This run uses the IHP SG13G2 PDK with a modified .lib file. The gates' delay, capacitance and power values were changed, so the results differ from those of the original IHP SG13G2. The other PDK files (.lef, .gds, wire RC) are unchanged.

$ cat src/rtl/bit_stuffer_pkg.sv
// Shared definitions for the USB bit stuffer (transmit) and its receive-side
// unstuffer counterpart: FSM state encoding and the packet-format constants.
package bit_stuffer_pkg;

  // Leading packet bits (the PID) that are exempt from stuffing
  localparam int USB_PID_BITS  = 8;
  // Consecutive 1s that force insertion of a 0
  localparam int USB_STUFF_RUN = 6;

  typedef enum logic [1:0] {
    IDLE  = 2'd0,
    PID   = 2'd1,
    DATA  = 2'd2,
    STUFF = 2'd3
  } stuffer_state_t;

endpackage

$ cat src/rtl/bit_stuffer_if.sv
// Serial bit-stream bundle between the CRC generator, the bit stuffer and the
// NRZI encoder.
//   s_in/in_valid/start_stuffer/end_stuffer : upstream bit and packet framing
//   in_ready                                : stuffer accepts the bit this cycle
//   s_out/out_valid/start_nrzi/end_nrzi     : registered stream to NRZI encoder
// master: the side that feeds bits in and observes the stuffed stream.
// slave : the stuffer itself.
interface bit_stuffer_if;
  logic s_in;
  logic in_valid;
  logic start_stuffer;
  logic end_stuffer;
  logic in_ready;
  logic s_out;
  logic out_valid;
  logic start_nrzi;
  logic end_nrzi;

  modport master (
    output s_in, in_valid, start_stuffer, end_stuffer,
    input  in_ready, s_out, out_valid, start_nrzi, end_nrzi
  );

  modport slave (
    input  s_in, in_valid, start_stuffer, end_stuffer,
    output in_ready, s_out, out_valid, start_nrzi, end_nrzi
  );
endinterface

$ cat src/rtl/bit_stuffer_counter.sv
// Generic up-counter with synchronous clear and count enable.
//   clk, rst_n : clock, asynchronous active-low reset
//   en         : increment this cycle
//   clr        : return to zero this cycle (wins over en)
//   count_q    : current count
module counter #(
  parameter int W = 4
) (
  input  logic         clk,
  input  logic         rst_n,
  input  logic         en,
  input  logic         clr,
  output logic [W-1:0] count_q
);

  logic [W-1:0] count_d;

  always_comb begin
    count_d = count_q;
    if (clr)
      count_d = '0;
    else if (en)
      count_d = count_q + 1'b1;
  end

  always_ff @(posedge clk or negedge rst_n) begin
    if (!rst_n)
      count_q <= '0;
    else
      count_q <= count_d;
  end

endmodule

$ cat src/rtl/bit_stuffer.sv
// Transmit-side USB bit stuffer. Passes the PID through untouched, then inserts
// a 0 after every RUN_LEN consecutive 1s, stalling upstream for that cycle.
//   clk, rst_n  : clock, asynchronous active-low reset
//   abort       : synchronous packet drop, highest priority
//   stuff_busy  : packet in progress (state != IDLE)
//   bus (slave) : input bit stream with framing, in_ready, registered output
//                 stream with start/end qualifiers to the NRZI encoder
//
// state | meaning
// ------+------------------------------------------------------------
// IDLE  | waiting for a bit flagged start_stuffer
// PID   | passing PID bits through, counting them in pid_cnt
// DATA  | passing payload/CRC bits, tracking the run of 1s in ones_cnt
// STUFF | emitting the inserted 0; upstream is held off (in_ready=0)
module bit_stuffer
  import bit_stuffer_pkg::*;
#(
  parameter int PID_BITS = USB_PID_BITS,
  parameter int RUN_LEN  = USB_STUFF_RUN
) (
  input  logic clk,
  input  logic rst_n,
  input  logic abort,
  output logic stuff_busy,
  bit_stuffer_if.slave bus
);

  localparam int PW = $clog2(PID_BITS + 1);
  localparam int OW = $clog2(RUN_LEN + 1);
  localparam logic [PW-1:0] PID_LAST  = PW'(PID_BITS - 1);
  localparam logic [OW-1:0] ONES_LAST = OW'(RUN_LEN - 1);

  stuffer_state_t cs_q, cs_d;
  logic s_out_q, s_out_d;
  logic out_valid_q, out_valid_d;
  logic start_nrzi_q, start_nrzi_d;
  logic end_nrzi_q, end_nrzi_d;
  logic pending_end_q, pending_end_d;

  logic          pid_en, pid_clr;
  logic          ones_en, ones_clr;
  logic [PW-1:0] pid_cnt_q;
  logic [OW-1:0] ones_cnt_q;

  logic in_ready;
  logic accept;

  // Ready depends on state alone so there is no in_valid -> in_ready path.
  assign in_ready = (cs_q != STUFF);
  assign accept   = bus.in_valid & in_ready & ~abort;

  counter #(.W(PW)) u_pid_cnt (
    .clk     (clk),
    .rst_n   (rst_n),
    .en      (pid_en),
    .clr     (pid_clr),
    .count_q (pid_cnt_q)
  );

  counter #(.W(OW)) u_ones_cnt (
    .clk     (clk),
    .rst_n   (rst_n),
    .en      (ones_en),
    .clr     (ones_clr),
    .count_q (ones_cnt_q)
  );

  always_comb begin
    cs_d          = cs_q;
    s_out_d       = 1'b0;
    out_valid_d   = 1'b0;
    start_nrzi_d  = 1'b0;
    end_nrzi_d    = 1'b0;
    pending_end_d = pending_end_q;
    pid_en        = 1'b0;
    pid_clr       = 1'b0;
    ones_en       = 1'b0;
    ones_clr      = 1'b0;

    if (abort) begin
      cs_d          = IDLE;
      pending_end_d = 1'b0;
      pid_clr       = 1'b1;
      ones_clr      = 1'b1;
    end else begin
      unique case (cs_q)
        IDLE: begin
          if (accept && bus.start_stuffer) begin
            s_out_d      = bus.s_in;
            out_valid_d  = 1'b1;
            start_nrzi_d = 1'b1;
            pid_en       = 1'b1;
            ones_clr     = 1'b1;
            if (bus.end_stuffer) begin
              // Single-bit packet: counter goes straight back to zero.
              end_nrzi_d = 1'b1;
              pid_clr    = 1'b1;
            end else begin
              cs_d = (PID_BITS == 1) ? DATA : PID;
            end
          end
        end

        PID: begin
          if (accept) begin
            s_out_d     = bus.s_in;
            out_valid_d = 1'b1;
            pid_en      = 1'b1;
            if (bus.end_stuffer) begin
              // Handshake packets are PID-only.
              end_nrzi_d = 1'b1;
              cs_d       = IDLE;
              pid_clr    = 1'b1;
            end else if (pid_cnt_q == PID_LAST) begin
              cs_d = DATA;
            end
          end
        end

        DATA: begin
          if (accept) begin
            s_out_d     = bus.s_in;
            out_valid_d = 1'b1;
            if (bus.s_in)
              ones_en = 1'b1;
            else
              ones_clr = 1'b1;
            if (bus.s_in && (ones_cnt_q == ONES_LAST)) begin
              // The stuff bit follows even the last bit; remember whether
              // it must carry end_nrzi.
              cs_d          = STUFF;
              pending_end_d = bus.end_stuffer;
            end else if (bus.end_stuffer) begin
              end_nrzi_d = 1'b1;
              cs_d       = IDLE;
              pid_clr    = 1'b1;
              ones_clr   = 1'b1;
            end
          end
        end

        STUFF: begin
          s_out_d     = 1'b0;
          out_valid_d = 1'b1;
          end_nrzi_d  = pending_end_q;
          ones_clr    = 1'b1;
          if (pending_end_q) begin
            cs_d          = IDLE;
            pending_end_d = 1'b0;
            pid_clr       = 1'b1;
          end else begin
            cs_d = DATA;
          end
        end

        default: begin
          cs_d = IDLE;
        end
      endcase
    end
  end

  always_ff @(posedge clk or negedge rst_n) begin
    if (!rst_n) begin
      cs_q          <= IDLE;
      s_out_q       <= 1'b0;
      out_valid_q   <= 1'b0;
      start_nrzi_q  <= 1'b0;
      end_nrzi_q    <= 1'b0;
      pending_end_q <= 1'b0;
    end else begin
      cs_q          <= cs_d;
      s_out_q       <= s_out_d;
      out_valid_q   <= out_valid_d;
      start_nrzi_q  <= start_nrzi_d;
      end_nrzi_q    <= end_nrzi_d;
      pending_end_q <= pending_end_d;
    end
  end

  assign stuff_busy     = (cs_q != IDLE);
  assign bus.in_ready   = in_ready;
  assign bus.s_out      = s_out_q;
  assign bus.out_valid  = out_valid_q;
  assign bus.start_nrzi = start_nrzi_q;
  assign bus.end_nrzi   = end_nrzi_q;

endmodule
$ cat src/flat_wrapper.sv
// flat-port wrapper written by rule: the top's interface ports become plain ports
module bit_stuffer_flat import bit_stuffer_pkg::*;
#(
  parameter int PID_BITS = USB_PID_BITS,
  parameter int RUN_LEN  = USB_STUFF_RUN
)
  (clk, rst_n, abort, stuff_busy, bus_s_in, bus_in_valid, bus_start_stuffer, bus_end_stuffer, bus_in_ready, bus_s_out, bus_out_valid, bus_start_nrzi, bus_end_nrzi);
  bit_stuffer_if bus_i ();
  input  logic clk;
  input  logic rst_n;
  input  logic abort;
  output logic stuff_busy;
  input wire logic [$bits(bus_i.s_in)-1:0] bus_s_in;
  input wire logic [$bits(bus_i.in_valid)-1:0] bus_in_valid;
  input wire logic [$bits(bus_i.start_stuffer)-1:0] bus_start_stuffer;
  input wire logic [$bits(bus_i.end_stuffer)-1:0] bus_end_stuffer;
  output wire logic [$bits(bus_i.in_ready)-1:0] bus_in_ready;
  output wire logic [$bits(bus_i.s_out)-1:0] bus_s_out;
  output wire logic [$bits(bus_i.out_valid)-1:0] bus_out_valid;
  output wire logic [$bits(bus_i.start_nrzi)-1:0] bus_start_nrzi;
  output wire logic [$bits(bus_i.end_nrzi)-1:0] bus_end_nrzi;
  assign bus_i.s_in = bus_s_in;
  assign bus_i.in_valid = bus_in_valid;
  assign bus_i.start_stuffer = bus_start_stuffer;
  assign bus_i.end_stuffer = bus_end_stuffer;
  assign bus_in_ready = bus_i.in_ready;
  assign bus_s_out = bus_i.s_out;
  assign bus_out_valid = bus_i.out_valid;
  assign bus_start_nrzi = bus_i.start_nrzi;
  assign bus_end_nrzi = bus_i.end_nrzi;
  bit_stuffer #(.PID_BITS(PID_BITS), .RUN_LEN(RUN_LEN)) u_core (.clk(clk), .rst_n(rst_n), .abort(abort), .stuff_busy(stuff_busy), .bus(bus_i));
endmodule
$ cat config.mk
export PLATFORM = ihp-sg13g2
export DESIGN_NAME = bit_stuffer_flat
export DESIGN_NICKNAME = d
export VERILOG_FILES = /design/src/rtl/bit_stuffer_pkg.sv /design/src/rtl/bit_stuffer_if.sv /design/src/rtl/bit_stuffer_counter.sv /design/src/rtl/bit_stuffer.sv /design/src/flat_wrapper.sv
export SDC_FILE = /design/constraint.sdc
export NUM_CORES = 1
export LEC_CHECK = 0
export ABC_AREA = 1
export BUFFER_PORTS_ARGS = -buffer_cell sg13g2_buf_1
export CAP_MARGIN = 20
export CORE_AREA = 20 20 83 86
export CTS_BUF_LIST = sg13g2_buf_8
export CTS_CLUSTER_SIZE = 8
export DETAILED_ROUTE_END_ITERATION = 10
export DIE_AREA = 0 0 103 106
export GPL_TIMING_DRIVEN = 1
export LIB_FILES = /design/modified/sg13g2_stdcell_typ_1p20V_25C.lib
export PLACE_DENSITY = 0.54
export REMOVE_ABC_BUFFERS = 1
export SYNTH_ARGS = -nofsm -noshare
export SYNTH_HDL_FRONTEND = slang
export SYNTH_SLANG_ARGS = --single-unit
$ cat constraint.sdc
create_clock -name clk -period 1.35 [get_ports clk]
set_input_delay 0 -clock clk [delete_from_list [all_inputs] [get_ports clk]]
set_output_delay 0 -clock clk [all_outputs]
set_load 0.02 [all_outputs]
$ cat ihp-sg13g2_excerpts/config.mk
# Excerpt of ihp-sg13g2/config.mk
# A value set with ?= is a default, which the design's own settings replace.
export DONT_USE_CELLS += \
sg13g2_lgcp_1 \
sg13g2_sighold \
sg13g2_slgcp_1 \
sg13g2_dfrbp_2
export IO_PLACER_V ?= Metal2
export IO_PLACER_H ?= Metal3
export MIN_ROUTING_LAYER    ?= Metal2
export MAX_ROUTING_LAYER    ?= Metal5
$ cat ihp-sg13g2_excerpts/tech.lef
# Excerpt of ihp-sg13g2/lef/sg13g2_tech.lef
LAYER Metal1
  TYPE ROUTING ;
  DIRECTION HORIZONTAL ;
  PITCH 0.42 ;
  WIDTH 0.16 ;
END Metal1
LAYER Metal2
  TYPE ROUTING ;
  DIRECTION VERTICAL ;
  PITCH 0.48 ;
  WIDTH 0.20 ;
END Metal2
LAYER Metal3
  TYPE ROUTING ;
  DIRECTION HORIZONTAL ;
  PITCH 0.42 ;
  WIDTH 0.20 ;
END Metal3
LAYER Metal4
  TYPE ROUTING ;
  DIRECTION VERTICAL ;
  PITCH 0.48 ;
  WIDTH 0.20 ;
END Metal4
LAYER Metal5
  TYPE ROUTING ;
  DIRECTION HORIZONTAL ;
  PITCH 0.42 ;
  WIDTH 0.20 ;
END Metal5
# Excerpt of ihp-sg13g2/lef/sg13g2_stdcell.lef
SITE CoreSite
  CLASS CORE ;
  SIZE 0.48 BY 3.78 ;
END CoreSite
$ cat ihp-sg13g2_excerpts/setRC.tcl
# Excerpt of ihp-sg13g2/setRC.tcl
# kohm/um and pF/um, for estimates until the routed wires are extracted.
set_layer_rc -layer Metal2 -resistance 2.53519E-03 -capacitance 1.69121E-04
set_layer_rc -layer Metal3 -resistance 1.54329E-03 -capacitance 1.82832E-04
set_layer_rc -layer Metal4 -resistance 6.31424E-04 -capacitance 1.66454E-04
set_layer_rc -layer Metal5 -resistance 6.84051E-04 -capacitance 8.57431E-05
set_wire_rc -signal -resistance 2.07259E-03 -capacitance 1.73072E-04
set_wire_rc -clock -resistance 2.48603E-03 -capacitance 1.44812E-04
$ cat ihp-sg13g2_excerpts/modified/cells.lib
/* modified .lib (not the original values) */
/* An excerpt, not the whole library; the values are the modified ones that the flow read. It holds,
   for a selection of cell families, the type with the most total area after synthesis of the first
   run. It also covers part of the worst setup path after synthesis of the first run. Some of that
   path's arcs have their delay table, with only the index points near the path's slews and loads.
   Further tables are examples, with their first few index points only. Everything else is left out.
   */
/* /design/modified/sg13g2_stdcell_typ_1p20V_25C.lib (modified) */
library (sg13g2_stdcell_typ_1p20V_25C) {
  delay_model : table_lookup;
  capacitive_load_unit (1,pf);
  leakage_power_unit : "1pW";
  time_unit : "1ns";
  voltage_unit : "1V";
  nom_voltage : 1.2;
  power_lut_template (POWER_7x7ds1) {
    variable_1 : input_transition_time;
    variable_2 : total_output_net_capacitance;
  }
  lu_table_template (TIMING_DELAY_7x7ds1) {
    variable_1 : input_net_transition;
    variable_2 : total_output_net_capacitance;
  }
  power_lut_template (passive_POWER_7x1ds1) {
    variable_1 : input_transition_time;
  }
  cell (sg13g2_a21oi_1) {
    area : 9.072;
    cell_leakage_power : 151.11;
    pin (Y) {
      direction : "output";
      function : "!((A1*A2)+B1)";
      max_capacitance : 0.3;
      timing () {
        related_pin : "A1";
        timing_sense : negative_unate;
        timing_type : combinational;
        cell_rise (TIMING_DELAY_7x7ds1) {
          index_1 ("0.0186, 0.0966");
          index_2 ("0.001, 0.0234");
          values ( \
            "0.0501939, 0.191212", \
            "0.0777331, 0.225943" \
          );
        }
      }
    }
    pin (A1) {
      direction : "input";
      capacitance : 0.00250155;
      rise_capacitance : 0.00247831;
      fall_capacitance : 0.00252479;
    }
    pin (A2) {
      direction : "input";
      capacitance : 0.00253108;
      rise_capacitance : 0.00256953;
      fall_capacitance : 0.00249262;
    }
    pin (B1) {
      direction : "input";
      capacitance : 0.00238898;
      rise_capacitance : 0.0024475;
      fall_capacitance : 0.00233047;
    }
  }
  cell (sg13g2_and3_1) {
    area : 12.7008;
    cell_leakage_power : 96.7969;
    pin (X) {
      direction : "output";
      function : "(A*B*C)";
      max_capacitance : 0.3;
      timing () {
        related_pin : "A";
        timing_sense : positive_unate;
        timing_type : combinational;
        cell_rise (TIMING_DELAY_7x7ds1) {
          index_1 ("0.0186, 0.0966, 0.174");
          index_2 ("0.001, 0.0234, 0.039");
          values ( \
            "0.0836074, 0.153922, 0.194808", \
            "0.113181, 0.183971, 0.225124", \
            "0.13471, 0.206927, 0.248101" \
          );
        }
      }
    }
    pin (A) {
      direction : "input";
      capacitance : 0.00220608;
      rise_capacitance : 0.00219988;
      fall_capacitance : 0.00221226;
    }
    pin (B) {
      direction : "input";
      capacitance : 0.00218754;
      rise_capacitance : 0.00222418;
      fall_capacitance : 0.00215089;
    }
    pin (C) {
      direction : "input";
      capacitance : 0.00219456;
      rise_capacitance : 0.00224165;
      fall_capacitance : 0.00214746;
    }
  }
  cell (sg13g2_dfrbpq_1) {
    area : 48.9888;
    cell_leakage_power : 352.256;
    pin (Q) {
      direction : "output";
      function : "IQ";
      max_capacitance : 0.3;
      timing () {
        related_pin : "CLK";
        timing_sense : non_unate;
        timing_type : rising_edge;
        cell_fall (TIMING_DELAY_7x7ds1) {
          index_1 ("0.0186, 0.0966");
          index_2 ("0.001, 0.0234, 0.039");
          values ( \
            "0.121885, 0.165203, 0.192547", \
            "0.151596, 0.195014, 0.222466" \
          );
        }
      }
    }
    pin (CLK) {
      direction : "input";
      capacitance : 0.00296356;
      rise_capacitance : 0.0031772;
      fall_capacitance : 0.0027143;
      internal_power () {
        rise_power (passive_POWER_7x1ds1) {
          index_1 ("0.0186, 0.0966, 0.174");
          values ( \
            "0.00994212, 0.00959445, 0.00961821" \
          );
        }
      }
    }
    pin (D) {
      direction : "input";
      capacitance : 0.00151899;
      rise_capacitance : 0.0015082;
      fall_capacitance : 0.0015298;
    }
    pin (RESET_B) {
      direction : "input";
      capacitance : 0.00544273;
      rise_capacitance : 0.00545335;
      fall_capacitance : 0.00543387;
    }
    ff (IQ,IQN) {
      clear : "RESET_B'";
      clocked_on : "CLK";
      next_state : "D";
    }
  }
  cell (sg13g2_inv_1) {
    area : 5.4432;
    cell_leakage_power : 79.384;
    pin (Y) {
      direction : "output";
      function : "!(A)";
      max_capacitance : 0.3;
    }
    pin (A) {
      direction : "input";
      capacitance : 0.00237998;
      rise_capacitance : 0.00242294;
      fall_capacitance : 0.00233704;
    }
  }
  cell (sg13g2_inv_2) {
    area : 7.2576;
    pin (Y) {
      direction : "output";
      function : "!(A)";
      max_capacitance : 0.6;
      timing () {
        related_pin : "A";
        timing_sense : negative_unate;
        timing_type : combinational;
        cell_fall (TIMING_DELAY_7x7ds1) {
          index_1 ("0.0186, 0.0966");
          index_2 ("0.001, 0.0468");
          values ( \
            "0.0136692, 0.0566169", \
            "0.0270323, 0.0926267" \
          );
        }
      }
    }
    pin (A) {
      direction : "input";
      capacitance : 0.00471015;
      rise_capacitance : 0.00479441;
      fall_capacitance : 0.00462588;
    }
  }
  cell (sg13g2_nand2_1) {
    area : 7.2576;
    cell_leakage_power : 79.6207;
    pin (Y) {
      direction : "output";
      function : "!(A*B)";
      max_capacitance : 0.3;
      timing () {
        related_pin : "A";
        timing_sense : negative_unate;
        timing_type : combinational;
        cell_rise (TIMING_DELAY_7x7ds1) {
          index_1 ("0.0186, 0.0966, 0.174");
          index_2 ("0.001, 0.0234");
          values ( \
            "0.029079, 0.111181", \
            "0.0559432, 0.165777", \
            "0.0693495, 0.209034" \
          );
        }
      }
    }
    pin (A) {
      direction : "input";
      capacitance : 0.00300137;
      rise_capacitance : 0.00304475;
      fall_capacitance : 0.00295799;
    }
    pin (B) {
      direction : "input";
      capacitance : 0.00309724;
      rise_capacitance : 0.00321987;
      fall_capacitance : 0.00297461;
    }
  }
  cell (sg13g2_nor2_1) {
    area : 7.2576;
    cell_leakage_power : 63.0219;
    pin (Y) {
      direction : "output";
      function : "!(A+B)";
      max_capacitance : 0.3;
      internal_power () {
        related_pin : "B";
        rise_power (POWER_7x7ds1) {
          index_1 ("0.0186, 0.0966");
          index_2 ("0.001, 0.0234, 0.039");
          values ( \
            "0.00193233, 0.00229375, 0.00229592", \
            "0.00186016, 0.00207464, 0.00210536" \
          );
        }
      }
    }
    pin (A) {
      direction : "input";
      capacitance : 0.00249336;
      rise_capacitance : 0.00246999;
      fall_capacitance : 0.00251673;
    }
    pin (B) {
      direction : "input";
      capacitance : 0.00239363;
      rise_capacitance : 0.00245407;
      fall_capacitance : 0.00233318;
    }
  }
  cell (sg13g2_nor2_2) {
    area : 10.8864;
    pin (Y) {
      direction : "output";
      function : "!(A+B)";
      max_capacitance : 0.3;
      timing () {
        related_pin : "A";
        timing_sense : negative_unate;
        timing_type : combinational;
        cell_rise (TIMING_DELAY_7x7ds1) {
          index_1 ("0.0186, 0.0966");
          index_2 ("0.001, 0.0234, 0.039");
          values ( \
            "0.0425462, 0.114699, 0.163685", \
            "0.0677463, 0.14785, 0.197695" \
          );
        }
      }
    }
    pin (A) {
      direction : "input";
      capacitance : 0.00475872;
      rise_capacitance : 0.00472123;
      fall_capacitance : 0.00479621;
    }
    pin (B) {
      direction : "input";
      capacitance : 0.00459554;
      rise_capacitance : 0.00471592;
      fall_capacitance : 0.00447516;
    }
  }
  cell (sg13g2_nor4_2) {
    area : 21.7728;
    pin (Y) {
      direction : "output";
      function : "!(A+B+C+D)";
      max_capacitance : 0.6;
      timing () {
        related_pin : "C";
        timing_sense : negative_unate;
        timing_type : combinational;
        cell_rise (TIMING_DELAY_7x7ds1) {
          index_1 ("0.0186, 0.0966");
          index_2 ("0.001, 0.0468, 0.078");
          values ( \
            "0.0988088, 0.395826, 0.595024", \
            "0.124378, 0.424039, 0.623839" \
          );
        }
      }
    }
    pin (A) {
      direction : "input";
      capacitance : 0.00472228;
      rise_capacitance : 0.00466773;
      fall_capacitance : 0.00477683;
    }
    pin (B) {
      direction : "input";
      capacitance : 0.00468807;
      rise_capacitance : 0.00467384;
      fall_capacitance : 0.00470229;
    }
    pin (C) {
      direction : "input";
      capacitance : 0.00465109;
      rise_capacitance : 0.00467412;
      fall_capacitance : 0.00462806;
    }
    pin (D) {
      direction : "input";
      capacitance : 0.00453786;
      rise_capacitance : 0.00468932;
      fall_capacitance : 0.00438639;
    }
  }
  cell (sg13g2_o21ai_1) {
    area : 9.072;
    cell_leakage_power : 87.3816;
    pin (Y) {
      direction : "output";
      function : "!((A1+A2)*B1)";
      max_capacitance : 0.3;
      timing () {
        related_pin : "A2";
        timing_sense : negative_unate;
        timing_type : combinational;
        cell_fall (TIMING_DELAY_7x7ds1) {
          index_1 ("0.0186, 0.0966");
          index_2 ("0.001, 0.0234");
          values ( \
            "0.0302782, 0.102928", \
            "0.0481755, 0.129931" \
          );
        }
      }
      internal_power () {
        related_pin : "B1";
        rise_power (POWER_7x7ds1) {
          index_1 ("0.0186, 0.0966");
          index_2 ("0.001, 0.0234, 0.039");
          values ( \
            "0.00124282, 0.0016197, 0.00161411", \
            "0.00113027, 0.00144649, 0.00147509" \
          );
        }
      }
    }
    pin (A1) {
      direction : "input";
      capacitance : 0.0034727;
      rise_capacitance : 0.00356811;
      fall_capacitance : 0.00337729;
    }
    pin (A2) {
      direction : "input";
      capacitance : 0.00344082;
      rise_capacitance : 0.00363337;
      fall_capacitance : 0.00324827;
    }
    pin (B1) {
      direction : "input";
      capacitance : 0.00330592;
      rise_capacitance : 0.00339861;
      fall_capacitance : 0.00321323;
    }
  }
  cell (sg13g2_or3_1) {
    area : 12.7008;
    cell_leakage_power : 75.5923;
    pin (X) {
      direction : "output";
      function : "(A+B+C)";
      max_capacitance : 0.3;
      timing () {
        related_pin : "A";
        timing_sense : positive_unate;
        timing_type : combinational;
        cell_rise (TIMING_DELAY_7x7ds1) {
          index_1 ("0.0186, 0.0966");
          index_2 ("0.001, 0.0234, 0.039");
          values ( \
            "0.071012, 0.145417, 0.193498", \
            "0.115986, 0.190825, 0.238862" \
          );
        }
      }
    }
    pin (A) {
      direction : "input";
      capacitance : 0.00225698;
      rise_capacitance : 0.00226618;
      fall_capacitance : 0.00224778;
    }
    pin (B) {
      direction : "input";
      capacitance : 0.00219904;
      rise_capacitance : 0.00223101;
      fall_capacitance : 0.00216707;
    }
    pin (C) {
      direction : "input";
      capacitance : 0.00209068;
      rise_capacitance : 0.00217447;
      fall_capacitance : 0.0020069;
    }
  }
  cell (sg13g2_xnor2_1) {
    area : 14.5152;
    cell_leakage_power : 153.866;
    pin (Y) {
      direction : "output";
      function : "!(A^B)";
      max_capacitance : 0.3;
      timing () {
        related_pin : "A";
        timing_sense : non_unate;
        timing_type : combinational;
        cell_rise (TIMING_DELAY_7x7ds1) {
          index_1 ("0.0186, 0.0966, 0.174");
          index_2 ("0.001, 0.0234, 0.039");
          values ( \
            "0.0407971, 0.139811, 0.20726", \
            "0.0614534, 0.163937, 0.231659", \
            "0.0742854, 0.184775, 0.253082" \
          );
        }
      }
    }
    pin (A) {
      direction : "input";
      capacitance : 0.00500339;
      rise_capacitance : 0.00503293;
      fall_capacitance : 0.00497385;
    }
    pin (B) {
      direction : "input";
      capacitance : 0.0045286;
      rise_capacitance : 0.00454755;
      fall_capacitance : 0.00450964;
    }
  }
}
(results with the modified .lib)
# Yosys cells after proc, flatten, opt, wreduce, memory -nomap -nowiden
# Cells that the tools add are included.
# word_totals
register_bits,14
elab_cells,87
input_bits,7
output_inout_bits,6
# classes
bitwise,3
n_reduce_logical,10
n_eq_ne,13
n_mux,51
addsub,2
# op_table
op,count
$mux W1,29
$mux W2,10
$ne A3 B2 Y1 const B,4
$pmux W1 S3,3
$mux W4,2
$ne A4 B3 Y1 const B,2
$pmux W1 S4,2
$pmux W2 S4,1
$mux W3,2
$reduce_and A6 Y1,1
$reduce_bool A2 Y1,3
$add A4 B1 Y4 const B,1
$eq A2 B2 Y1 const B,2
$eq A4 B3 Y1 const B,1
$pmux W1 S2,2
$add A3 B1 Y3 const B,1
$eq A3 B3 Y1 const B,1
$ne A3 B3 Y1 const B,1
$reduce_and A3 Y1,1
$reduce_bool A3 Y1,1
$and A1 B1 Y1,2
$eq A2 B1 Y1 const B,1
$logic_and A1 B1 Y1,2
$logic_not A2 Y1,1
3 further kinds,3

# Depth between registers and ports, before layout
# Gate-level depths: netlist of the first run.
# logic_depth
depth_word,9
mapped_depth,11
mapped_depth_nobuf,11

# Cells and area by module
# A second synthesis of the first run with hierarchy kept.
# unflattened
hier_cells,106
area_unflattened_um2,1473.3
# by_module_without_submodules
module,instances,cells_per_inst,area_each_um2
bit_stuffer,1,72,890.9
counter (u_core.u_pid_cnt),1,20,341.1
counter (u_core.u_ones_cnt),1,14,241.3

# Worst setup path after synthesis of the first run
# Ideal clock, no wire load.
# synth_path
path_type,reg2reg
from,register u_core.cs_q[1]
to,register u_core.u_pid_cnt.count_q[1]
slack_ps,481
required_time_ps,1249
path_buffers,0
arrival_time_ps,768
stages_incl_launch_ff,8
period_less_slack_ps,869
path_cell_list,dfrbpq_1 nor2_2 inv_2 nor4_2 nor2_2 nor2_1 o21ai_1 nor2_1
# synth_between
elab_chain_cells,8
word_cells_on_any_way,19
cone_classes,4 x eq/ne; 10 x mux; 2 x bitwise; 3 x reduce/logical
# synth_lines
item,line_no,rtl
"start, declared",bit_stuffer.sv:33,"stuffer_state_t cs_q, cs_d;"
"start signal, assigned",bit_stuffer.sv:172,cs_q <= cs_d;
$ne A2 B2 Y1,bit_stuffer.sv:49,assign in_ready = (cs_q != STUFF);
$and A1 B1 Y1 (2 in series),bit_stuffer.sv:50,assign accept = bus.in_valid & in_ready & ~abort;
$logic_and A1 B1 Y1,bit_stuffer.sv:88,if (accept && bus.start_stuffer) begin
$mux W1,bit_stuffer.sv:88,
$pmux W1 S4 or $pmux W1 S2 (tied branches),bit_stuffer.sv:86,unique case (cs_q)
$mux W1,bit_stuffer.sv:80,if (abort) begin
$mux W4 or $reduce_bool A2 Y1 (tied branches),n/a,
"end signal, assigned",bit_stuffer_counter.sv:30,count_q <= count_d;
"end, declared",bit_stuffer_counter.sv:13,output logic [W-1:0] count_q
# Several ways; a longest one is shown, not always the timed one.
# A chain may end at the register's enable or synchronous reset.

# Worst setup path after layout of the first run
# layout_path
from,register u_core.cs_q[1]
to,register u_core.u_pid_cnt.count_q[0]
# Same word-level chain as after synthesis.

# Use of the excerpt's cells after synthesis of the first run
# synth_cell_usage
cell,count,total_area_um2
dfrbpq_1,14,685.8
nor2_1,22,159.7
o21ai_1,12,108.9
inv_1,16,87.1
xnor2_1,4,58.1
a21oi_1,5,45.4
nand2_1,6,43.5
nor2_2,4,43.5
inv_2,3,21.8
nor4_2,1,21.8
and3_1,1,12.7
or3_1,1,12.7
other types (5),14,136.1
total,103,1437.0

# Worst setup path after synthesis of the first run, arc by arc
# Ideal clock, no wire load.
# synth_launch
path_type,reg2reg
launch_clock_arrival_ns,0.0000
# synth_arcs
cell,pins,edge_in_out,input_transition_ns,load_pF,arc_delay_ns
dfrbpq_1,CLK to Q,rise to fall,0.0000,0.0211,0.1537
nor2_2,A to Y,fall to rise,0.0570,0.0097,0.0845
inv_2,A to Y,rise to fall,0.0674,0.0280,0.0557
nor4_2,C to Y,fall to rise,0.0441,0.0195,0.2277
nor2_2,B to Y,rise to fall,0.2440,0.0068,0.0796
nor2_1,B to Y,fall to rise,0.0595,0.0036,0.0689
o21ai_1,A2 to Y,rise to fall,0.0609,0.0025,0.0452
nor2_1,A to Y,fall to rise,0.0317,0.0015,0.0528
# synth_capture
arrival_time_ns,0.7682
required_time_ns,1.2487
slack_ns,0.4806

(results with the modified .lib)
==> summary.txt, run 1 <==
Worst setup path
  • Slowest cell on the critical path: dfrbpq_1
  • Crit start category: register
  • Req. time, crit path: 1.39 ns
  • Worst-path fanout max: 5
  • Worst path cell trace: inv_4, nor2_2, inv_1, nor3_2, nor2_1, o21ai_1, nand3_1, nor2_1
  • Kind of end point of the critical path: register
  • CP Class: reg2reg
  • Crit path top cell by count: nor2_1
  • WP data arrival: 1.08 ns
  • Largest stage delay, worst path: 0.19 ns

Logic synthesis
  • Largest cells by area after synthesis: dfrbpq_1, nor2_1, o21ai_1, inv_1, nor3_1
  • Netlist cell types: 17
  • Syn Area/Cell: 14.0 µm²
  • Most numerous cell in the Yosys netlist: nor2_1
  • Synth Register Bits: 14
  • Yosys top cell by area: dfrbpq_1
  • Mapped Area: 0.00144 mm²
  • Commonest cells post-synth: nor2_1, inv_1, dfrbpq_1
  • Area share of the largest cell type after synthesis: 47.7%
  • Proportion of synthesized chip area in sequential cells: 47.7%
  • Gate Count Post-Synth: 103
  • Synth Flop Type: dfrbpq_1
  • Yosys warning total: 1

GRT
  • GR Util Metal2: 8.32%
  • GR Layer Usage Metal3: 5.73%
  • Vias in the first global route: 715
  • Largest net degree at the start of global routing: 9
  • Most Crowded Layer GR: Metal2
  • Global route overflow: 0
  • First-pass GRT wire length: 4.03 mm
  • Routing usage on Metal4: 0%
  • GRT Total Usage: 3.42%
  • Initial antenna violation count: 0

Detailed routing
  • First-pass DRT Iterations: 4
  • Vias: 682
  • WL Metal3: 1.17 mm
  • Wire length on Metal4: 24 µm
  • Starting DRC count in detailed routing: 89
  • DR vias/cell: 5.73
  • Routed Metal2 length: 1.13 mm
  • Final wirelength: 2.32 mm
  • WL/cell: 19.5 µm
  • Residual DRC: 0
  • Post-route ant nets: 0

Clock tree
  • H-tree levels: 1
  • # clock sinks: 14
  • Root Buffer: buf_8
  • Post-CTS sizing: 0
  • Worst skew pair latency: 0.14 ns
  • Inserted Clock Buffers: 3
  • Register clock-pin slew on the reported worst setup and hold paths: 0.03 ns
  • TritonCTS clock tree: done
  • Hold Buf Count CTS: 0
  • Post-CTS setup buffers: 0
  • Clk buf depth: 2

Timing
  • Final Hold Viols: 0
  • Total negative slack: 0 ns
  • Actual slew at the worst max-slew pin: 0.304 ns
  • Final Cycle Share: 76.8%
  • Pins over their fanout limit: 0
  • Final setup vio count: 0
  • Final min period: 1.04 ns
  • Max Slew Vio Count: 0
  • Clk_skew: 0.00343 ns
  • RSZ-0062 raised after global routing: false
  • Fmax: 964 MHz
  • Max-Slew Margin vs Limit: 87.9%

Layout
  • Area delta synth->final: 11.5%
  • Antenna Cells: 0
  • Layout cell share with drive strength beyond 1: 10.9%
  • Design area: 0.00160 mm²
  • Fin nets: 128

Power
  • Pint: 0.774 mW
  • VDD IR-drop max: 4.22 mV
  • Switch Pwr: 0.250 mW
  • Clock power frac: 23.6%
  • LEAKAGE: 103 nW
  • Seq pwr share: 57.3%
  • Comb pwr share: 19.0%
  • Cell Pwr Density: 639 mW/mm²
  • Sw Share: 24.4%

Outcome
  • Outcome: complete, no violations

Die
  • Die Area: 0.0109 mm²
  • Die height: 106 µm
  • I/O Pins: 13
  • Initial Utilization: 38.1%
  • Row count: 16
  • Core Region: 0.00377 mm²
  • TAP cells: 0
  • Die Wd: 103 µm

Job
  • Max cap viols: 0

Hold path
  • Worst min path class: in2reg

Placed design
  • Placed instance area: 0.00153 mm²
  • DP HPWL: 1.89 mm
  • IO buf count: 12
  • GP Congestion: 0.493
[per-stage QoR]
stage,hold slack [ns],power [mW],setup WS [ns],std cells,utilization (%)
after global placement,0.170,0.790,0.306,116,40.6
after global routing,0.00975,1.09,0.164,119,42.5
after CTS,0.00890,1.03,0.298,119,42.5
after floorplan,0.0470,0.727,0.481,103,-
final,0.0140,1.02,0.313,119,42.5
after detailed placement,0.156,0.787,0.307,116,40.6
[layer usage]
metal	up-vias	share of wire, %
Metal5	-	0
Metal4	0	1.0
Metal3	8	50
Metal2	301	49
Metal1	373	-
[registers in the layout (all words and copies together) (netlist names)]
name	flops
u_core.u_pid_cnt.count_q	4
u_core.cs_q	2
u_core.bus.start_nrzi	1
u_core.bus.out_valid	1
u_core.u_ones_cnt.count_q	3
u_core.bus.end_nrzi	1
u_core.pending_end_q	1
u_core.bus.s_out	1
[worst max-delay path, delay by kind of cell, from the launching register on]
family                 cells  cell delay (ns)
AOI/OAI and AO/OA          1             0.09
buffers and inverters      2             0.07
DFF                        1             0.19
and+or+nand+nor            5             0.59
[cells in the final DEF, fill, tap and decap left out, drive strengths merged]
cell type | synthesis | routed
a21oi | 5 | 5
and2 | 1 | 1
and3 | 1 | 1
buf | 0 | 16
dfrbpq | 14 | 14
inv | 20 | 20
nand2 | 6 | 6
nand3 | 3 | 3
nor2 | 26 | 26
nor3 | 9 | 9
nor4 | 1 | 1
o21ai | 12 | 12
or3 | 1 | 1
xnor2 | 4 | 4
[worst paths after layout]
kind / from / end / slack [ns] / cells past startpoint
max reg2reg: u_core.cs_q[1] / u_core.u_pid_cnt.count_q[0] / 0.31 / 8
min in group asynchronous: rst_n / u_core.u_ones_cnt.count_q[1] / 0.17 / 1
min: abort / u_core.bus.end_nrzi / 0.01 / 2
max in group asynchronous: rst_n / u_core.bus.end_nrzi / 0.86 / 2
max: u_core.cs_q[1] / u_core.u_pid_cnt.count_q[0] / 0.31 / 8
min reg2reg: u_core.u_ones_cnt.count_q[2] / u_core.u_ones_cnt.count_q[2] / 0.25 / 2
[cell families after synthesis]
logic type | after synthesis | share of synthesized area, %
AO/OA/AOI/OAI | 17 | 10.7
XOR/XNOR | 4 | 4.04
AND/OR/NAND/NOR | 48 | 29.2
flip-flops | 14 | 47.7
buffers and inverters | 20 | 8.33
[layout make-up]
cell class / instances / area [µm²]
Fill cell: 231 / 2170
Timing Repair Buffer: 13 / 94.3
Multi-Input combinational cell: 69 / 631
Clock buffer: 3 / 70.8
Sequential cell: 14 / 686
Inverter: 20 / 120
[power by group through the flow]
| stage | Sequential, mW | Clock, mW | Combinational [mW] |
|---|---|---|---|
| after floorplan | 0.599 | 0 | 0.128 |
| after global routing | 0.592 | 0.264 | 0.231 |
| after CTS | 0.587 | 0.248 | 0.196 |
| after detailed placement | 0.592 | 0 | 0.195 |
| final | 0.587 | 0.242 | 0.195 |
| after global placement | 0.592 | 0 | 0.198 |
Note: power is estimated with default switching activity, not from simulation.
==> run 2: changes to the inputs <==
- ABC_AREA: 1 -> 0
- clock period: 1.35 -> 1 ns (I/O delays scaled with it)
(results with the modified .lib)
==> summary.txt, run 2 <==
Timing
  • Max-Slew Margin vs Limit: 91.5% (was 87.9%)
  • Fmax: 1020 MHz (was 964 MHz)
  • Actual slew at the worst max-slew pin: 0.213 ns (was 0.304 ns)
  • Pins over their fanout limit: 0 (unchanged)
  • Final worst setup slack: 0.0153 ns (was 0.313 ns)
  • Hold Slack: 0.0747 ns (was 0.0140 ns)
  • Final Cycle Share: 98.5% (was 76.8%)
  • Final Hold Viols: 0 (unchanged)
  • RSZ-0062 raised after global routing: true (was false)
  • Clk_skew: 0.00172 ns (was 0.00343 ns)
  • Final setup vio count: 0 (unchanged)
  • Final min period: 0.985 ns (was 1.04 ns)
  • Max Slew Vio Count: 0 (unchanged)

Logic synthesis
  • Syn Area/Cell: 15.7 µm² (was 14.0 µm²)
  • Post-synthesis xor/xnor area fraction: 7.11% (was 4.04%)
  • Largest family of logic cells by synthesized area: simple AND/OR/NAND/NOR gates (unchanged)
  • Yosys warning total: 1 (unchanged)
  • Synth Register Bits: 14 (unchanged)
  • Commonest cells post-synth: nor2_1, dfrbpq_1, inv_1 (was nor2_1, inv_1, dfrbpq_1)
  • Compound-Gate Fraction of Synth Area: 9.13% (was 10.7%)
  • Largest cells by area after synthesis: dfrbpq_1, nor2_1, xnor2_1, mux2_1, a21oi_1 (was dfrbpq_1, nor2_1, o21ai_1, inv_1, nor3_1)
  • Yosys top cell by area: dfrbpq_1 (unchanged)
  • Post-synthesis simple-gate area fraction: 27.9% (was 29.2%)
  • Most numerous cell in the Yosys netlist: nor2_1 (unchanged)
  • Gate Count Post-Synth: 91 (was 103)
  • Synth Flop Type: dfrbpq_1 (unchanged)
  • Mux contribution to synthesized area: 3.81% (was 0%)
  • Proportion of synthesized chip area in sequential cells: 48.0% (was 47.7%)
  • Mapped Area: 0.00143 mm² (was 0.00144 mm²)
  • Area share of the largest cell type after synthesis: 48.0% (was 47.7%)
  • Netlist cell types: 24 (was 17)

Hold path
  • Hold Path Origin: bus_start_stuffer (was abort)
  • Worst-case hold path end point: u_core.bus.start_nrzi (was u_core.bus.end_nrzi)
  • Worst min path class: in2reg (unchanged)
  • Hold path cells: 3 (was 2)

Layout
  • Antenna Cells: 0 (unchanged)
  • Design area: 0.00170 mm² (was 0.00160 mm²)
  • Most common cell after layout, fill and taps aside: buf_1 (was nor2_1)
  • Commonest non-fill, non-tap cells in the layout: buf_1, nor2_1, dfrbpq_1, inv_1 (was nor2_1, inv_1, dfrbpq_1, buf_1, o21ai_1)
  • Max reg flops: 4 (unchanged)
  • Fin nets: 127 (was 128)
  • Biggest regs: u_core.u_pid_cnt.count_q x4, u_core.u_ones_cnt.count_q x3, u_core.cs_q x2 (unchanged)
  • Area delta synth->final: 18.8% (was 11.5%)
  • Most flops, register: u_core.u_pid_cnt.count_q (unchanged)
  • Layout cell share with drive strength beyond 1: 12.7% (was 10.9%)
  • Layout Utilization: 45.0% (was 42.5%)

Power
  • Comb pwr share: 6.1% (was 19.0%)
  • Pint: 0.914 mW (was 0.774 mW)
  • Pwr Total: 1.08 mW (was 1.02 mW)
  • Clock power frac: 29.9% (was 23.6%)
  • Switch Pwr: 0.171 mW (was 0.250 mW)
  • Seq pwr share: 64.0% (was 57.3%)
  • Cell Pwr Density: 639 mW/mm² (about the same)
  • Sw Share: 15.8% (was 24.4%)
  • LEAKAGE: 98.6 nW (was 103 nW)
  • VDD IR-drop max: 1.88 mV (was 4.22 mV)

Detailed routing
  • Residual DRC: 0 (unchanged)
  • DR vias/cell: 5.96 (was 5.73)
  • Post-route ant nets: 0 (unchanged)
  • Final wirelength: 2.47 mm (was 2.32 mm)
  • Vias: 703 (was 682)
  • Starting DRC count in detailed routing: 30 (was 89)
  • First-pass DRT Iterations: 4 (unchanged)
  • WL/cell: 20.9 µm (was 19.5 µm)

Clock tree
  • Hold Buf Count CTS: 0 (unchanged)
  • Inserted Clock Buffers: 3 (unchanged)
  • Root Buffer: buf_8 (unchanged)
  • Worst skew pair latency: 0.14 ns (about the same)
  • Clk buf depth: 2 (unchanged)
  • # clock sinks: 14 (unchanged)
  • TritonCTS clock tree: done (unchanged)
  • H-tree levels: 1 (unchanged)
  • Register clock-pin slew on the reported worst setup and hold paths: 0.03 ns (about the same)

Placed design
  • Pre-CTS WS: -0.00364 ns (was 0.307 ns)
  • GP Congestion: 0.487 (was 0.493)
  • Placed instance area: 0.00158 mm² (was 0.00153 mm²)
  • IO buf count: 12 (unchanged)
  • DP HPWL: 1.99 mm (was 1.89 mm)

Worst setup path
  • Req. time, crit path: 1.05 ns (was 1.39 ns)
  • CP Class: reg2reg (unchanged)
  • FF-to-FF End: u_core.cs_q[0] (was u_core.u_pid_cnt.count_q[0])
  • Worst-path fanout max: 4 (was 5)
  • RR Startpoint: u_core.u_ones_cnt.count_q[0] (was u_core.cs_q[1])
  • Crit start category: register (unchanged)
  • Worst reg2reg setup slack: 0.02 ns (was 0.31 ns)
  • FF-to-FF path depth: 5 (was 8)
  • WP data arrival: 1.03 ns (was 1.08 ns)
  • Kind of end point of the critical path: register (unchanged)

GRT
  • Largest net degree at the start of global routing: 9 (unchanged)
  • Global route overflow: 0 (unchanged)
  • Initial antenna violation count: 0 (unchanged)
  • GRT Total Usage: 3.36% (was 3.42%)
  • Vias in the first global route: 696 (was 715)
  • First-pass GRT wire length: 4.02 mm (was 4.03 mm)

Die
  • Die height: 106 µm (unchanged)
  • TAP cells: 0 (unchanged)
  • I/O Pins: 13 (unchanged)
  • Core Region: 0.00377 mm² (unchanged)
  • Row count: 16 (unchanged)
  • Die Wd: 103 µm (unchanged)
  • Initial Utilization: 37.9% (was 38.1%)
  • Die Area: 0.0109 mm² (unchanged)

Job
  • Max cap viols: 0 (unchanged)

Outcome
  • Outcome: complete, no violations (unchanged)
## run 2: cell count changes after synthesis, sizes merged, moves of 2 or more
cell,change
a22oi,+4
and2,+2
inv,-12
mux2,+3
nand2b,+4
nand3b,+2
nand4,+2
nor2,-8
nor3,-4
o21ai,-9
xor2,+3
## run 2: per-stage QoR
step / TNS [ns] / instances
global route: -0.0845 / 118
global placement: -0.00202 / 112
detailed placement: -0.00455 / 112
CTS: 0 / 116
floorplan: 0 / 90
finish: 0 / 118
## run 2: worst max path at each step
stage | startpoint | end | slack, ns | depth (start not counted)
CTS | u_core.u_ones_cnt.count_q[0] | u_core.cs_q[0] | 0.002 | 5
global route | u_core.cs_q[0] | u_core.cs_q[0] | -0.04 | 5
global placement | u_core.u_ones_cnt.count_q[0] | u_core.u_pid_cnt.count_q[3] | -0.002 | 5
floorplan | u_core.u_ones_cnt.count_q[0] | u_core.cs_q[1] | 0.12 | 5
detailed placement | u_core.u_ones_cnt.count_q[0] | u_core.u_pid_cnt.count_q[2] | -0.004 | 5
finish | u_core.u_ones_cnt.count_q[0] | u_core.cs_q[0] | 0.02 | 5
## run 2: critical path, stage by stage (launching register included)
cell	delay, ns
dfrbpq_2	0.16
nor2b_2	0.16
nand2_2	0.09
a22oi_1	0.10
nand3_1	0.18
mux2_1	0.21
## run 2: layout make-up
class | count | area, µm²
fillers | 237 | 2080
flip-flops and latches | 14 | 691
inverters | 8 | 43.5
repair buffers | 25 | 196
clock buffers | 3 | 70.8
multi-input cells | 68 | 697
## run 2: cell families after synthesis
logic type             after synthesis
AND/OR/NAND/NOR                     45
flip-flops                          14
AO/OA/AOI/OAI                       13
buffers and inverters                9
XOR/XNOR                             7
multiplexers                         3
## run 2: power by group through the flow
stage | logic [mW] | registers (mW) | clock network (mW)
after floorplan | 0.0241 | 0.704 | 0
after global placement | 0.0641 | 0.701 | 0
after detailed placement | 0.0639 | 0.700 | 0
after CTS | 0.0667 | 0.693 | 0.330
after global routing | 0.0738 | 0.694 | 0.347
final | 0.0664 | 0.694 | 0.324
## run 2: routing by layer
metal | vias to the layer above | share of wire, % | global-route usage [%] | wire length, µm
Metal5 | - | 0 | 0 | 0
Metal4 | 0 | 1.6 | 0 | 39
Metal3 | 10 | 47 | 5.66 | 1150
Metal2 | 322 | 52 | 8.14 | 1280
Metal1 | 371 | - | - | -
## run 2: what timing repair did
| action | CTS | global route |
|---|---|---|
| pin swaps | 1 | 4 |
| resized for setup | 0 | 5 |
| setup buffers | 1 | 2 |
| setup endpoints to repair | 3 | 9 |
==> run 3: changes to the inputs <==
- CTS_BUF_LIST: sg13g2_buf_8 -> sg13g2_buf_16
(results with the modified .lib)
==> summary.txt, run 3 (synthesis results as in run 2) <==
Timing
  • Max-Slew Margin vs Limit: 91.3% (was 91.5%)
  • Actual slew at the worst max-slew pin: 0.218 ns (was 0.213 ns)
  • Final worst setup slack: 0.0134 ns (was 0.0153 ns)
  • Total negative slack: 0 ns (unchanged)
  • Pins over their fanout limit: 0 (unchanged)
  • Max Slew Vio Count: 0 (unchanged)
  • Final Hold Viols: 0 (unchanged)
  • Fmax: 1010 MHz (was 1020 MHz)
  • RSZ-0062 raised after global routing: true (unchanged)
  • Final Cycle Share: 98.7% (was 98.5%)
  • Hold Slack: 0.0819 ns (was 0.0747 ns)
  • Clk_skew: 0.000935 ns (was 0.00172 ns)
  • Final min period: 0.987 ns (was 0.985 ns)
  • Final setup vio count: 0 (unchanged)

Clock tree
  • H-tree levels: 1 (unchanged)
  • # clock sinks: 14 (unchanged)
  • Register clock-pin slew on the reported worst setup and hold paths: 0.02 ns (was 0.03 ns)
  • Inserted Clock Buffers: 3 (unchanged)
  • Hold Buf Count CTS: 0 (unchanged)
  • Root Buffer: buf_16 (was buf_8)
  • Clk buf depth: 2 (unchanged)
  • TritonCTS clock tree: done (unchanged)
  • Worst skew pair latency: 0.13 ns (was 0.14 ns)

Detailed routing
  • Starting DRC count in detailed routing: 38 (was 30)
  • First-pass DRT Iterations: 4 (unchanged)
  • DR vias/cell: 6.08 (was 5.96)
  • WL Metal3: 1.18 mm (was 1.15 mm)
  • WL/cell: 21.6 µm (was 20.9 µm)
  • Post-route ant nets: 0 (unchanged)
  • Final wirelength: 2.55 mm (was 2.47 mm)
  • Residual DRC: 0 (unchanged)
  • Vias: 718 (was 703)
  • Routed Metal2 length: 1.31 mm (was 1.28 mm)
  • Wire length on Metal4: 62 µm (was 39 µm)

Layout
  • Most common cell after layout, fill and taps aside: buf_1 (unchanged)
  • Layout Utilization: 46.7% (was 45.0%)
  • Biggest regs: u_core.u_pid_cnt.count_q x4, u_core.u_ones_cnt.count_q x3, u_core.cs_q x2 (unchanged)
  • Area delta synth->final: 23.4% (was 18.8%)
  • Non-filler cells, final: 118 (unchanged)
  • Commonest non-fill, non-tap cells in the layout: buf_1, nor2_1, dfrbpq_1, inv_1 (unchanged)
  • Area of the multi-input gates: 697 µm² (unchanged)
  • Design area: 0.00176 mm² (was 0.00170 mm²)
  • Layout cell share with drive strength beyond 1: 12.7% (unchanged)
  • Most flops, register: u_core.u_pid_cnt.count_q (unchanged)
  • Antenna Cells: 0 (unchanged)
  • Total of fill cells in the finished design: 237 (unchanged)
  • Max reg flops: 4 (unchanged)
  • Fin nets: 127 (unchanged)
  • Sequential cell area: 691 µm² (unchanged)

Outcome
  • Outcome: complete, no violations (unchanged)

Die
  • Initial Utilization: 37.9% (unchanged)
  • Die Wd: 103 µm (unchanged)
  • Core Region: 0.00377 mm² (unchanged)
  • TAP cells: 0 (unchanged)
  • Die Area: 0.0109 mm² (unchanged)
  • Row count: 16 (unchanged)
  • Die height: 106 µm (unchanged)
  • I/O Pins: 13 (unchanged)

Hold path
  • Worst min path class: in2reg (unchanged)

Power
  • VDD IR-drop max: 3.74 mV (was 1.88 mV)
  • LEAKAGE: 97.7 nW (was 98.6 nW)
  • Cell Pwr Density: 738 mW/mm² (was 639 mW/mm²)
  • Pwr Total: 1.30 mW (was 1.08 mW)

Worst setup path
  • Crit start category: register (unchanged)
  • Kind of end point of the critical path: register (unchanged)
  • Worst-path fanout max: 6 (was 4)
  • Req. time, crit path: 1.04 ns (was 1.05 ns)
  • WP data arrival: 1.03 ns (about the same)
  • CP Class: reg2reg (unchanged)

GRT
  • First-pass GRT wire length: 4.05 mm (was 4.02 mm)
  • Vias in the first global route: 692 (was 696)
  • Largest net degree at the start of global routing: 9 (unchanged)
  • Global route overflow: 0 (unchanged)
  • GRT Total Usage: 3.31% (was 3.36%)
  • Initial antenna violation count: 0 (unchanged)

Placed design
  • DP HPWL: 1.99 mm (unchanged)
  • Placed instance area: 0.00158 mm² (unchanged)
  • Placed Instances: 112 (unchanged)
  • GP Congestion: 0.487 (unchanged)
  • Pre-CTS WS: -0.00364 ns (unchanged)
  • IO buf count: 12 (unchanged)

Job
  • Max cap viols: 0 (unchanged)
[run 3: final timing paths]
kind,start,depth (start not counted),slack [ns],endpoint
setup / recovery,u_core.cs_q[0],5,0.01,u_core.cs_q[0]
hold / removal,bus_start_stuffer,3,0.08,u_core.bus.start_nrzi
setup reg to reg,u_core.cs_q[0],5,0.01,u_core.cs_q[0]
hold reg to reg,u_core.u_ones_cnt.count_q[2],2,0.25,u_core.u_ones_cnt.count_q[2]
max in group asynchronous,rst_n,2,0.61,u_core.u_pid_cnt.count_q[1]
min in group asynchronous,rst_n,1,0.18,u_core.bus.start_nrzi
[run 3: cell type report]
class                      instances  area share, %
clock buffer                       3           7.72
inverter                           8           2.47
timing repair buffer              25           11.1
multi-input combinational         68           39.5
sequential                        14           39.2
[run 3: power by group]
group	switching (mW)	total, mW	internal [mW]
sequential	0.00265	0.696	0.693
combinational	0.0426	0.0673	0.0246
clock	0.150	0.539	0.388
[run 3: repair_timing]
action / 4_1_cts / 5_1_grt
setup endpoints to repair: 3 / 9
gates resized for setup: 0 / 5
setup buffers: 1 / 2
pin swaps: 1 / 4
[run 3: critical path: stages, from the launching register on]
cell and delay [ns]:
dfrbpq_1 0.19, nand2b_2 0.17, nor2_1 0.05, a22oi_1 0.10
nand3_1 0.18, mux2_1 0.21
[run 3: routing by layer]
layer	track usage, %	up-vias	part of all wire, %
Metal1	-	371	-
Metal2	8.41	332	51
Metal3	5.30	15	46
Metal4	0	0	2.4
Metal5	0	-	0
